### src/rtl/regfile_cc.sv
// Register file R0-R7 with NZP condition codes and branch-enable flag for the eLC-3 datapath.
// Latency: reads are combinational, writes/NZP/BEN land on the next rising Clk. No backpressure.
// Optional REGFILE_BYPASS_EN: write-through of BUS to a read port addressing DR while LD_REG is high.
module regfile_cc #(
    parameter int DATA_W   = 16,
    parameter int NUM_REGS = 8
) (
    input  logic              Clk,
    input  logic              Reset,
    input  logic [DATA_W-1:0] BUS,
    input  logic              LD_REG,
    input  logic [2:0]        DR,
    input  logic [2:0]        SR1,
    input  logic [2:0]        SR2,
    input  logic              LD_CC,
    input  logic              LD_BEN,
    input  logic [2:0]        IR_NZP,
    output logic [DATA_W-1:0] SR1_OUT,
    output logic [DATA_W-1:0] SR2_OUT,
    output logic [2:0]        NZP,
    output logic              BEN
);

    localparam logic [2:0] CC_N = 3'b100;
    localparam logic [2:0] CC_Z = 3'b010;
    localparam logic [2:0] CC_P = 3'b001;

    logic [DATA_W-1:0] regs [NUM_REGS];
    logic [2:0]        nzp_q;
    logic [2:0]        nzp_nxt;
    logic              ben_q;
    logic              ben_nxt;
    logic [DATA_W-1:0] sr1_stored;
    logic [DATA_W-1:0] sr2_stored;

    always_ff @(posedge Clk or posedge Reset) begin
        if (Reset) begin
            for (int i = 0; i < NUM_REGS; i++) begin
                regs[i] <= '0;
            end
        end else if (LD_REG) begin
            regs[DR] <= BUS;
        end
    end

    // Sign bit wins, so the decode is one-hot by construction.
    always_comb begin
        nzp_nxt = CC_P;
        if (BUS[DATA_W-1]) begin
            nzp_nxt = CC_N;
        end else if (BUS == '0) begin
            nzp_nxt = CC_Z;
        end
    end

    // BEN samples nzp_q before it moves, so a same-edge LD_CC is not seen.
    assign ben_nxt = |(IR_NZP & nzp_q);

    always_ff @(posedge Clk or posedge Reset) begin
        if (Reset) begin
            nzp_q <= CC_Z;
            ben_q <= 1'b0;
        end else begin
            if (LD_CC) begin
                nzp_q <= nzp_nxt;
            end
            if (LD_BEN) begin
                ben_q <= ben_nxt;
            end
        end
    end

    assign sr1_stored = regs[SR1];
    assign sr2_stored = regs[SR2];

`ifdef REGFILE_BYPASS_EN
    assign SR1_OUT = (LD_REG && (SR1 == DR)) ? BUS : sr1_stored;
    assign SR2_OUT = (LD_REG && (SR2 == DR)) ? BUS : sr2_stored;
`else
    assign SR1_OUT = sr1_stored;
    assign SR2_OUT = sr2_stored;
`endif

    assign NZP = nzp_q;
    assign BEN = ben_q;

endmodule

### config.mk
export PLATFORM = asap7
export DESIGN_NAME = regfile_cc
export DESIGN_NICKNAME = d
export VERILOG_FILES = /design/src/rtl/regfile_cc.sv
export SDC_FILE = /design/constraint.sdc
export NUM_CORES = 1
export LEC_CHECK = 0
export BUFFER_PORTS_ARGS = -buffer_cell BUFx2_ASAP7_75t_R
export CORE_ASPECT_RATIO = 0.6
export CORE_MARGIN = 1
export CORE_UTILIZATION = 30
export CORNER = BC
export DETAILED_ROUTE_END_ITERATION = 10
export PLACE_DENSITY = 0.48
export SYNTH_ARGS = -nofsm -noshare
export SYNTH_HDL_FRONTEND = slang
export SYNTH_SLANG_ARGS = --single-unit
### constraint.sdc
# times in ps, capacitances in fF
create_clock -name Clk -period 500 [get_ports Clk]
set_clock_uncertainty 5 [all_clocks]
set_input_delay 50 -clock Clk [delete_from_list [all_inputs] [get_ports Clk]]
set_output_delay 50 -clock Clk [all_outputs]
set_load 1 [all_outputs]
# Yosys cells after proc, flatten, opt, wreduce, memory -nomap -nowiden

Index checks and enable logic that the tools add are counted.

Multiplexer cells: 11
$lt $le $gt $ge: 4
Bitwise operators: 4
Reductions and logical operators: 3

Operators with widths:

| cell                                               | count |
|---|---|
| bitwise mux 128 bit                                | 1 |
| binary-select mux 16 bit (select 3 bit)            | 2 |
| 2-to-1 mux 16 bit                                  | 5 |
| demux 16 bit (select 3 bit)                        | 1 |
| logical NOT 16 bit                                 | 1 |
| >= comparator 4 bit, second input constant         | 3 |
| NOT 3 -> 4 bit                                     | 3 |
| < comparator 4 x 1 -> 1 bit, second input constant | 1 |
| AND 3 bit                                          | 1 |
| 2-to-1 mux 3 bit                                   | 1 |
| OR reduction 3 bit                                 | 1 |
| 2-to-1 mux 2 bit                                   | 1 |
| logical AND 1 bit                                  | 1 |

Input bits: 33
Register bits after elaboration: 132

# Longest topological paths before layout

Gate-level depths: netlist of run 1.

Word-level depth: 6
Gate-level depth with buffers: 7

# Worst setup path before layout of run 1

OpenSTA, ideal clock, no wires.

Path type: input to output
Start point: in SR1[1]
End point: out SR1_OUT[10]
Stages: 6
Slack: 295.8 ps
Arrival: 149.2 ps
Required time: 445.0 ps
Path buffers: 3
Cell sequence: BUFx6f BUFx12f BUFx4f OA211x2 OR3x1 OA21x2

Word-level cells in the longest chain between the ends: 4

RTL lines:

| what                                                 | RTL line | text |
|---|---|---|
| start, declared                                      | 13       | `input logic [2:0] SR1,` |
| NOT 3 -> 4 bit (not written as such)                 | 73       | `assign sr1_stored = regs[SR1];` |
| binary-select mux 16 bit (select 3 bit)              | 73       |  |
| 2-to-1 mux 16 bit (not written as such) (2 in a row) | 73       |  |
| end, declared                                        | 18       | `output logic [DATA_W-1:0] SR1_OUT,` |

Every way passes these cells. The select of a mux whose other input is x is not followed.

# Final worst setup path of run 1

Start point: in SR2[0]
End point: out SR2_OUT[12]

Word-level cells in the longest chain between the ends: 4

RTL lines:

| what                                                 | RTL line | text |
|---|---|---|
| start, declared                                      | 14       | `input logic [2:0] SR2,` |
| NOT 3 -> 4 bit (not written as such)                 | 74       | `assign sr2_stored = regs[SR2];` |
| binary-select mux 16 bit (select 3 bit)              | 74       |  |
| 2-to-1 mux 16 bit (not written as such) (2 in a row) | 74       |  |
| end, declared                                        | 19       | `output logic [DATA_W-1:0] SR2_OUT,` |

Every way passes these cells. The select of a mux whose other input is x is not followed.

==> metrics.txt, run 1 <==
Gate Count Post-Synth=932; Rows=57; M4 routed WL=214 um; most frequent cells in the layout=228 x NAND2x1, 162 x OA21x2, 132 x DFFASRHQNx1, 132 x TIEHIx1, 96 x OA211x2; synthesis-to-layout area growth=12.4%; Psw=0.000447 W; M3 WL=1280 um; Pint=0.00108 W; most common cell after layout, fill and taps aside=NAND2x1; root buffer cell=BUFx8; vias in the first global route=7607; DR pass1 iterations=4; Slew headroom=20.7%; Post-CTS Hold Fix Bufs=0; H-tree depth=4; routed wire length=3170 um; Post-CTS Setup Inserts=0; number of gates resized after cts=0; TritonCTS buffer count=17; Leak=71.7 nW; via count=9043; CP arrival=273 ps; total power=0.00153 W; Routed Antenna Nets=0; Die H=17.7 um; M2 WL=1610 um; clock tree from TritonCTS=built; PwrDens=11100 nW/um2; critical-path maximum fanout=36; die width=28.1 um; IO Count=69; worst min path class=in -> async; placed cell areas=131 um2; drt first-iter violations=276; peak supply drop=3530 uV; switch share=29.2%; Setup crit end kind=primary output; Mean Syn Cell Area=0.132 um2; reg-to-reg startpoint=NZP[2]; Yosys cell types=20; FF-to-FF path depth=3; crit path capture=SR2_OUT[12]; Reg power frac=35.6%; clk sinks=132; combinational power share=26.6%; required time of the critical path=445 ps; Fin. Hold Viols=0; Startpoint Class=input pin; register area share after synthesis=40.8%; routability congestion estimate=0.542; post-synthesis register bit count=132; first-pass GRT wire length=4660 um; # nets final=1109; max-slew violation count=0; Core Box Area=401 um2; FF-to-FF End=BEN; Setup Crit Path Kind=in -> out; ant diodes=0; Residual DRC=0; gr ovfl total=0; Slew @ Worst Pin=254 ps; vias per cell=7.35; Starting Density=30.6%; fin crit period=328 ps; max cap viols=0; mapped cell area=123 um2; Tot GR Track Use=7.77%; Max Root-Sink Buffers=2; share of layout cells above drive strength 1=34.6%; pin count of the biggest net entering global routing=67; routed len/inst=2.57 um; WHS=1.37 ps; YS warnings=1; setup TNS=0 ps; post-route setup slack=172 ps; unrepaired setup endpoints after global routing=no; die area=496 um2; Reg2Reg Setup Slack=394 ps; status=completed; final instance area=138 um2; Clock Pin Slew Worst Setup and Hold Paths=10 ps; Final Cycle Share=65.6%; Critical Path Start=SR2[0]; setup violators final=0; Worst-Skew Late Latency=60 ps; dpl hpwl=2010 um; fmax=3050 MHz; clock network fraction of total power=37.7%; I/O Buffers=68; dpl ws=174 ps
sequential cells by signal, indices dropped and copies added (netlist names):
signal	flops
regs	128
NZP	3
BEN	1
power groups by stage:
stage / sequential [W] / clock (W) / combinational [W]
6_report: 0.000546 / 0.000578 / 0.000408
5_1_grt: 0.000551 / 0.000599 / 0.000428
4_1_cts: 0.000546 / 0.000584 / 0.000408
3_5_place_dp: 0.000552 / 0 / 0.000406
3_3_place_gp: 0.000553 / 0 / 0.000406
2_1_floorplan: 0.000549 / 0 / 0.000358
area by class of cell:
class	count	area, um2
clock buffer	25	6.72
clock inverter	6	0.481
fill	1935	263
inverter	81	3.62
multi-input combinational	632	60.7
sequential	132	50.0
tap	143	4.17
tie	132	5.77
timing repair buffer	80	6.25
worst max-delay path: stages:
cell and delay, ps:
BUFx2 48, INVx2 57, OA211x2 51, OR3x1 21, OA21x2 13, BUFx2 14
routing by layer:
| layer | track usage, % | vias up | part of all wire [%] |
|---|---|---|---|
| M1 | - | 3271 | - |
| M2 | 22.0 | 5269 | 51 |
| M3 | 12.7 | 447 | 40 |
| M4 | 1.79 | 56 | 6.8 |
| M5 | 1.78 | 0 | 2.1 |
| M6 | 0 | 0 | 0 |
| M7 | 0 | - | 0 |
logic make-up (layout without fill, tap and decap cells):
logic type	count (synthesis)	in the layout	synth area share, %
AOI/OAI and AO/OA	325	325	27.5
other	1	132	0.0357
buffers and inverters	167	192	9.65
DFF	132	132	40.8
and+or+nand+nor	307	307	22.0
per-stage QoR:
step,cells,utilization [%]
after global routing,1231,34.4
after detailed placement,1200,32.6
final,1231,34.4
after floorplan,1063,-
after global placement,1200,32.6
after CTS,1231,34.4
cells in the mapped netlist:
| cell type | count | area (um2) |
|---|---|---|
| BUFx6f | 6 | 0.875 |
| NAND2x1 | 228 | 19.9 |
| DFFASRHQNx1 | 132 | 50.0 |
| OA211x2 | 96 | 11.2 |
| AND3x1 | 1 | 0.0875 |
| OR2x2 | 1 | 0.0875 |
| OR4x1 | 8 | 0.816 |
| BUFx4f | 12 | 1.40 |
| AO21x2 | 1 | 0.102 |
| NOR2x1 | 33 | 2.89 |
| AO222x2 | 1 | 0.175 |
| BUFx2 | 35 | 2.55 |
| TIEHIx1 | 1 | 0.0437 |
| INVx2 | 3 | 0.175 |
| AO21x1 | 65 | 5.69 |
| INVx1 | 78 | 3.41 |
| OR3x1 | 36 | 3.15 |
| BUFx12f | 3 | 0.787 |
| OA21x2 | 162 | 16.5 |
| BUFx3 | 30 | 2.62 |
worst min-delay path by stage:
stage	start	cells after the start	end	slack, ps
floorplan	BEN	2	BEN	40
global placement	BEN	2	BEN	42
detailed placement	BEN	2	BEN	42
CTS	LD_CC	2	NZP[2]	1
global route	LD_CC	2	NZP[2]	0.7
finish	Reset	2	regs[66]	1
No activity file was read; power rests on OpenSTA's default activity.
==> inputs of run 2 (changes only) <==
--- a/config.mk
+++ b/config.mk
@@ -11,7 +11,7 @@
 export CORE_UTILIZATION = 30
 export CORNER = BC
 export DETAILED_ROUTE_END_ITERATION = 10
-export PLACE_DENSITY = 0.48
+export PLACE_DENSITY = 0.49
 export SYNTH_ARGS = -nofsm -noshare
 export SYNTH_HDL_FRONTEND = slang
 export SYNTH_SLANG_ARGS = --single-unit
==> constraint.sdc (replaced) <==
# times in ps, capacitances in fF
create_clock -name Clk -period 290 [get_ports Clk]
set_clock_uncertainty 5 [all_clocks]
set_input_delay 29 -clock Clk [delete_from_list [all_inputs] [get_ports Clk]]
set_output_delay 29 -clock Clk [all_outputs]
set_load 1 [all_outputs]
==> run 2 against run 1 <==
Compared with the run above:
- setup slack worse by 160 ps
- critical path depth up 1
- clock power up 73%
- critical path type unchanged
- critical endpoint is now SR1_OUT[2]
- largest power group unchanged
==> metrics.txt, run 2 (synthesized netlist as in run 1, its figures left out) <==
status=completed; Post-CTS Hold Fix Bufs=36 (+36); via count=9411 (+4.1%); Fin. Hold Viols=0 (unchanged); setup TNS=0 ps (unchanged); slowest cell on the critical path=INVx2; TritonCTS buffer count=17 (unchanged); FF-to-FF End=BEN; gr ovfl total=0 (unchanged); clock network fraction of total power=37.6% (about the same); CP arrival=247 ps (-27 ps); combinational power share=27.0% (+0.4 points); vias per cell=7.35 (about the same); most frequent CP cell=BUFx2; Max Root-Sink Buffers=2 (unchanged); Post-CTS Setup Inserts=0 (unchanged); share of layout cells above drive strength 1=37.4% (+2.8 points); Rows=57 (unchanged); required time of the critical path=256 ps (-189 ps); post-route setup slack=9.48 ps (-162 ps); max cap viols=0 (unchanged); fmax=3560 MHz; Psw=0.000766 W (+71%); Largest register FFs=128 (unchanged); max-slew violation count=0 (unchanged); DR pass1 iterations=3 (-1); vias in the first global route=8030 (+5.6%); Routed Antenna Nets=0 (unchanged); Setup crit end kind=primary output; unrepaired setup endpoints after global routing=no; fill count=2011 (+3.9%); die width=28.1 um (unchanged); Pint=0.00190 W (+75%); clk sinks=132 (unchanged); hold path startpoint=BUS[10]; synthesis-to-layout area growth=15.7%; M2 WL=1650 um (+2.5%); routed len/inst=2.59 um (+0.85%); drt first-iter violations=284 (+2.9%); most common cell after layout, fill and taps aside=NAND2x1; Tot GR Track Use=8.19% (+0.42 points); Buffers & Inverters on Critical Path=4 (+1); peak supply drop=7020 uV (+99%); Residual DRC=0 (unchanged); dpl hpwl=2070 um (+2.7%); reg-to-reg startpoint=NZP[0]; most frequent cells in the layout=228 x NAND2x1, 162 x OA21x2, 132 x DFFASRHQNx1, 132 x TIEHIx1, 105 x BUFx2; Leak=75.1 nW (+4.7%); Final Cycle Share=96.7%; Starting Density=30.6% (unchanged); dpl ws=29.2 ps (-145 ps); fin crit period=281 ps; I/O Buffers=68 (unchanged); critical-path maximum fanout=56 (+56%); first-pass GRT wire length=4910 um (+5.3%); die area=496 um2 (unchanged); clock tree from TritonCTS=built; ant diodes=0 (unchanged); M3 WL=1380 um (+8.0%); Clock Pin Slew Worst Setup and Hold Paths=11 ps (about the same); routed wire length=3320 um (+4.9%); CP peak stage delay=48 ps (-8 ps); Worst-Skew Late Latency=60 ps (about the same); routability congestion estimate=0.545 (+0.48%); setup violators final=0 (unchanged); Reg2Reg Setup Slack=172 ps (-222 ps); switch share=28.8% (-0.43 points); PwrDens=18800 nW/um2 (+69%); Setup Crit Path Kind=in -> out; root buffer cell=BUFx8; critical-path cell list=BUFx2, BUFx6f, INVx2, OA211x2, AO21x1, OA21x2, BUFx2; Slew @ Worst Pin=142 ps (-112 ps); Reg power frac=35.4% (-0.2 points); M4 routed WL=248 um (+16%); FF-to-FF path depth=4 (+1); Slew headroom=55.6% (+35 points); worst min path class=in -> reg; largest reg by FF count=regs; Die H=17.7 um (unchanged); # nets final=1161 (+4.7%); max layer used=M5; IO Count=69 (unchanged); number of gates resized after cts=0 (unchanged); H-tree depth=4 (unchanged); pin count of the biggest net entering global routing=68 (+1.5%); Core Box Area=401 um2 (unchanged); Startpoint Class=input pin; Top delay family on crit path=buffers and inverters; worst hold endpoint=regs[90]; Min-Delay Path Depth=3
run 2: cell types whose count changed in the layout (fill, tap and decap cells not counted):
cell	change
BUFx12	+1
BUFx2	+37
BUFx3	+12
BUFx6f	+3
INVx3	-1
INVx4	-3
run 2: worst max path at each step:
stage / start / to / slack, ps / cells past startpoint
floorplan: Reset / NZP[1] / 82 / 1
global placement: SR1[1] / SR1_OUT[2] / 33 / 7
detailed placement: SR1[1] / SR1_OUT[8] / 29 / 7
CTS: SR1[1] / SR1_OUT[1] / 29 / 7
global route: SR1[1] / SR1_OUT[2] / 11 / 7
finish: SR1[1] / SR1_OUT[2] / 9 / 7
run 2: worst min-delay path: stages:
cell,delay [ps]
BUFx2,11
BUFx2,20
OA21x2,19
run 2: area by class of cell:
cell class              instances  area (um2)  area share [%]
multi-input cells             632        60.7            42.8
flip-flops and latches        132        50.0            35.3
repair buffers                132        10.4            7.36
clock buffers                  26        6.95            4.90
tie cells                     132        5.77            4.07
well taps                     143        4.17            2.94
inverters                      81        3.62            2.55
clock inverters                 2       0.146           0.103
run 2: metrics by stage:
stage / power (W) / instances / cell area, um2 / hold WS, ps / util, %
final: 0.00266 / 1280 / 142 / 0.971 / 35.4
after global routing: 0.00274 / 1280 / 142 / 0.0221 / 35.4
after CTS: 0.00267 / 1279 / 142 / 0.00776 / 35.4
after detailed placement: 0.00166 / 1215 / 132 / 42.3 / 33.0
after global placement: 0.00166 / 1215 / 132 / 41.8 / 33.0
after floorplan: 0.00156 / 1063 / 128 / 28.5 / -
run 2: routing by layer:
layer / GRT usage [%] / vias up
M1: - / 3372
M2: 23.2 / 5511
M3: 13.7 / 478
M4: 2.13 / 50
M5: 1.32 / 0
M6: 0 / 0
M7: 0 / -
run 2: power groups by stage:
stage                     clock (W)  sequential (W)  combinational (W)
after floorplan                   0        0.000942           0.000617
after CTS                   0.00101        0.000944           0.000716
after global routing        0.00103        0.000952           0.000753
after global placement            0        0.000954           0.000702
after detailed placement          0        0.000952           0.000703
final                       0.00100        0.000943           0.000717
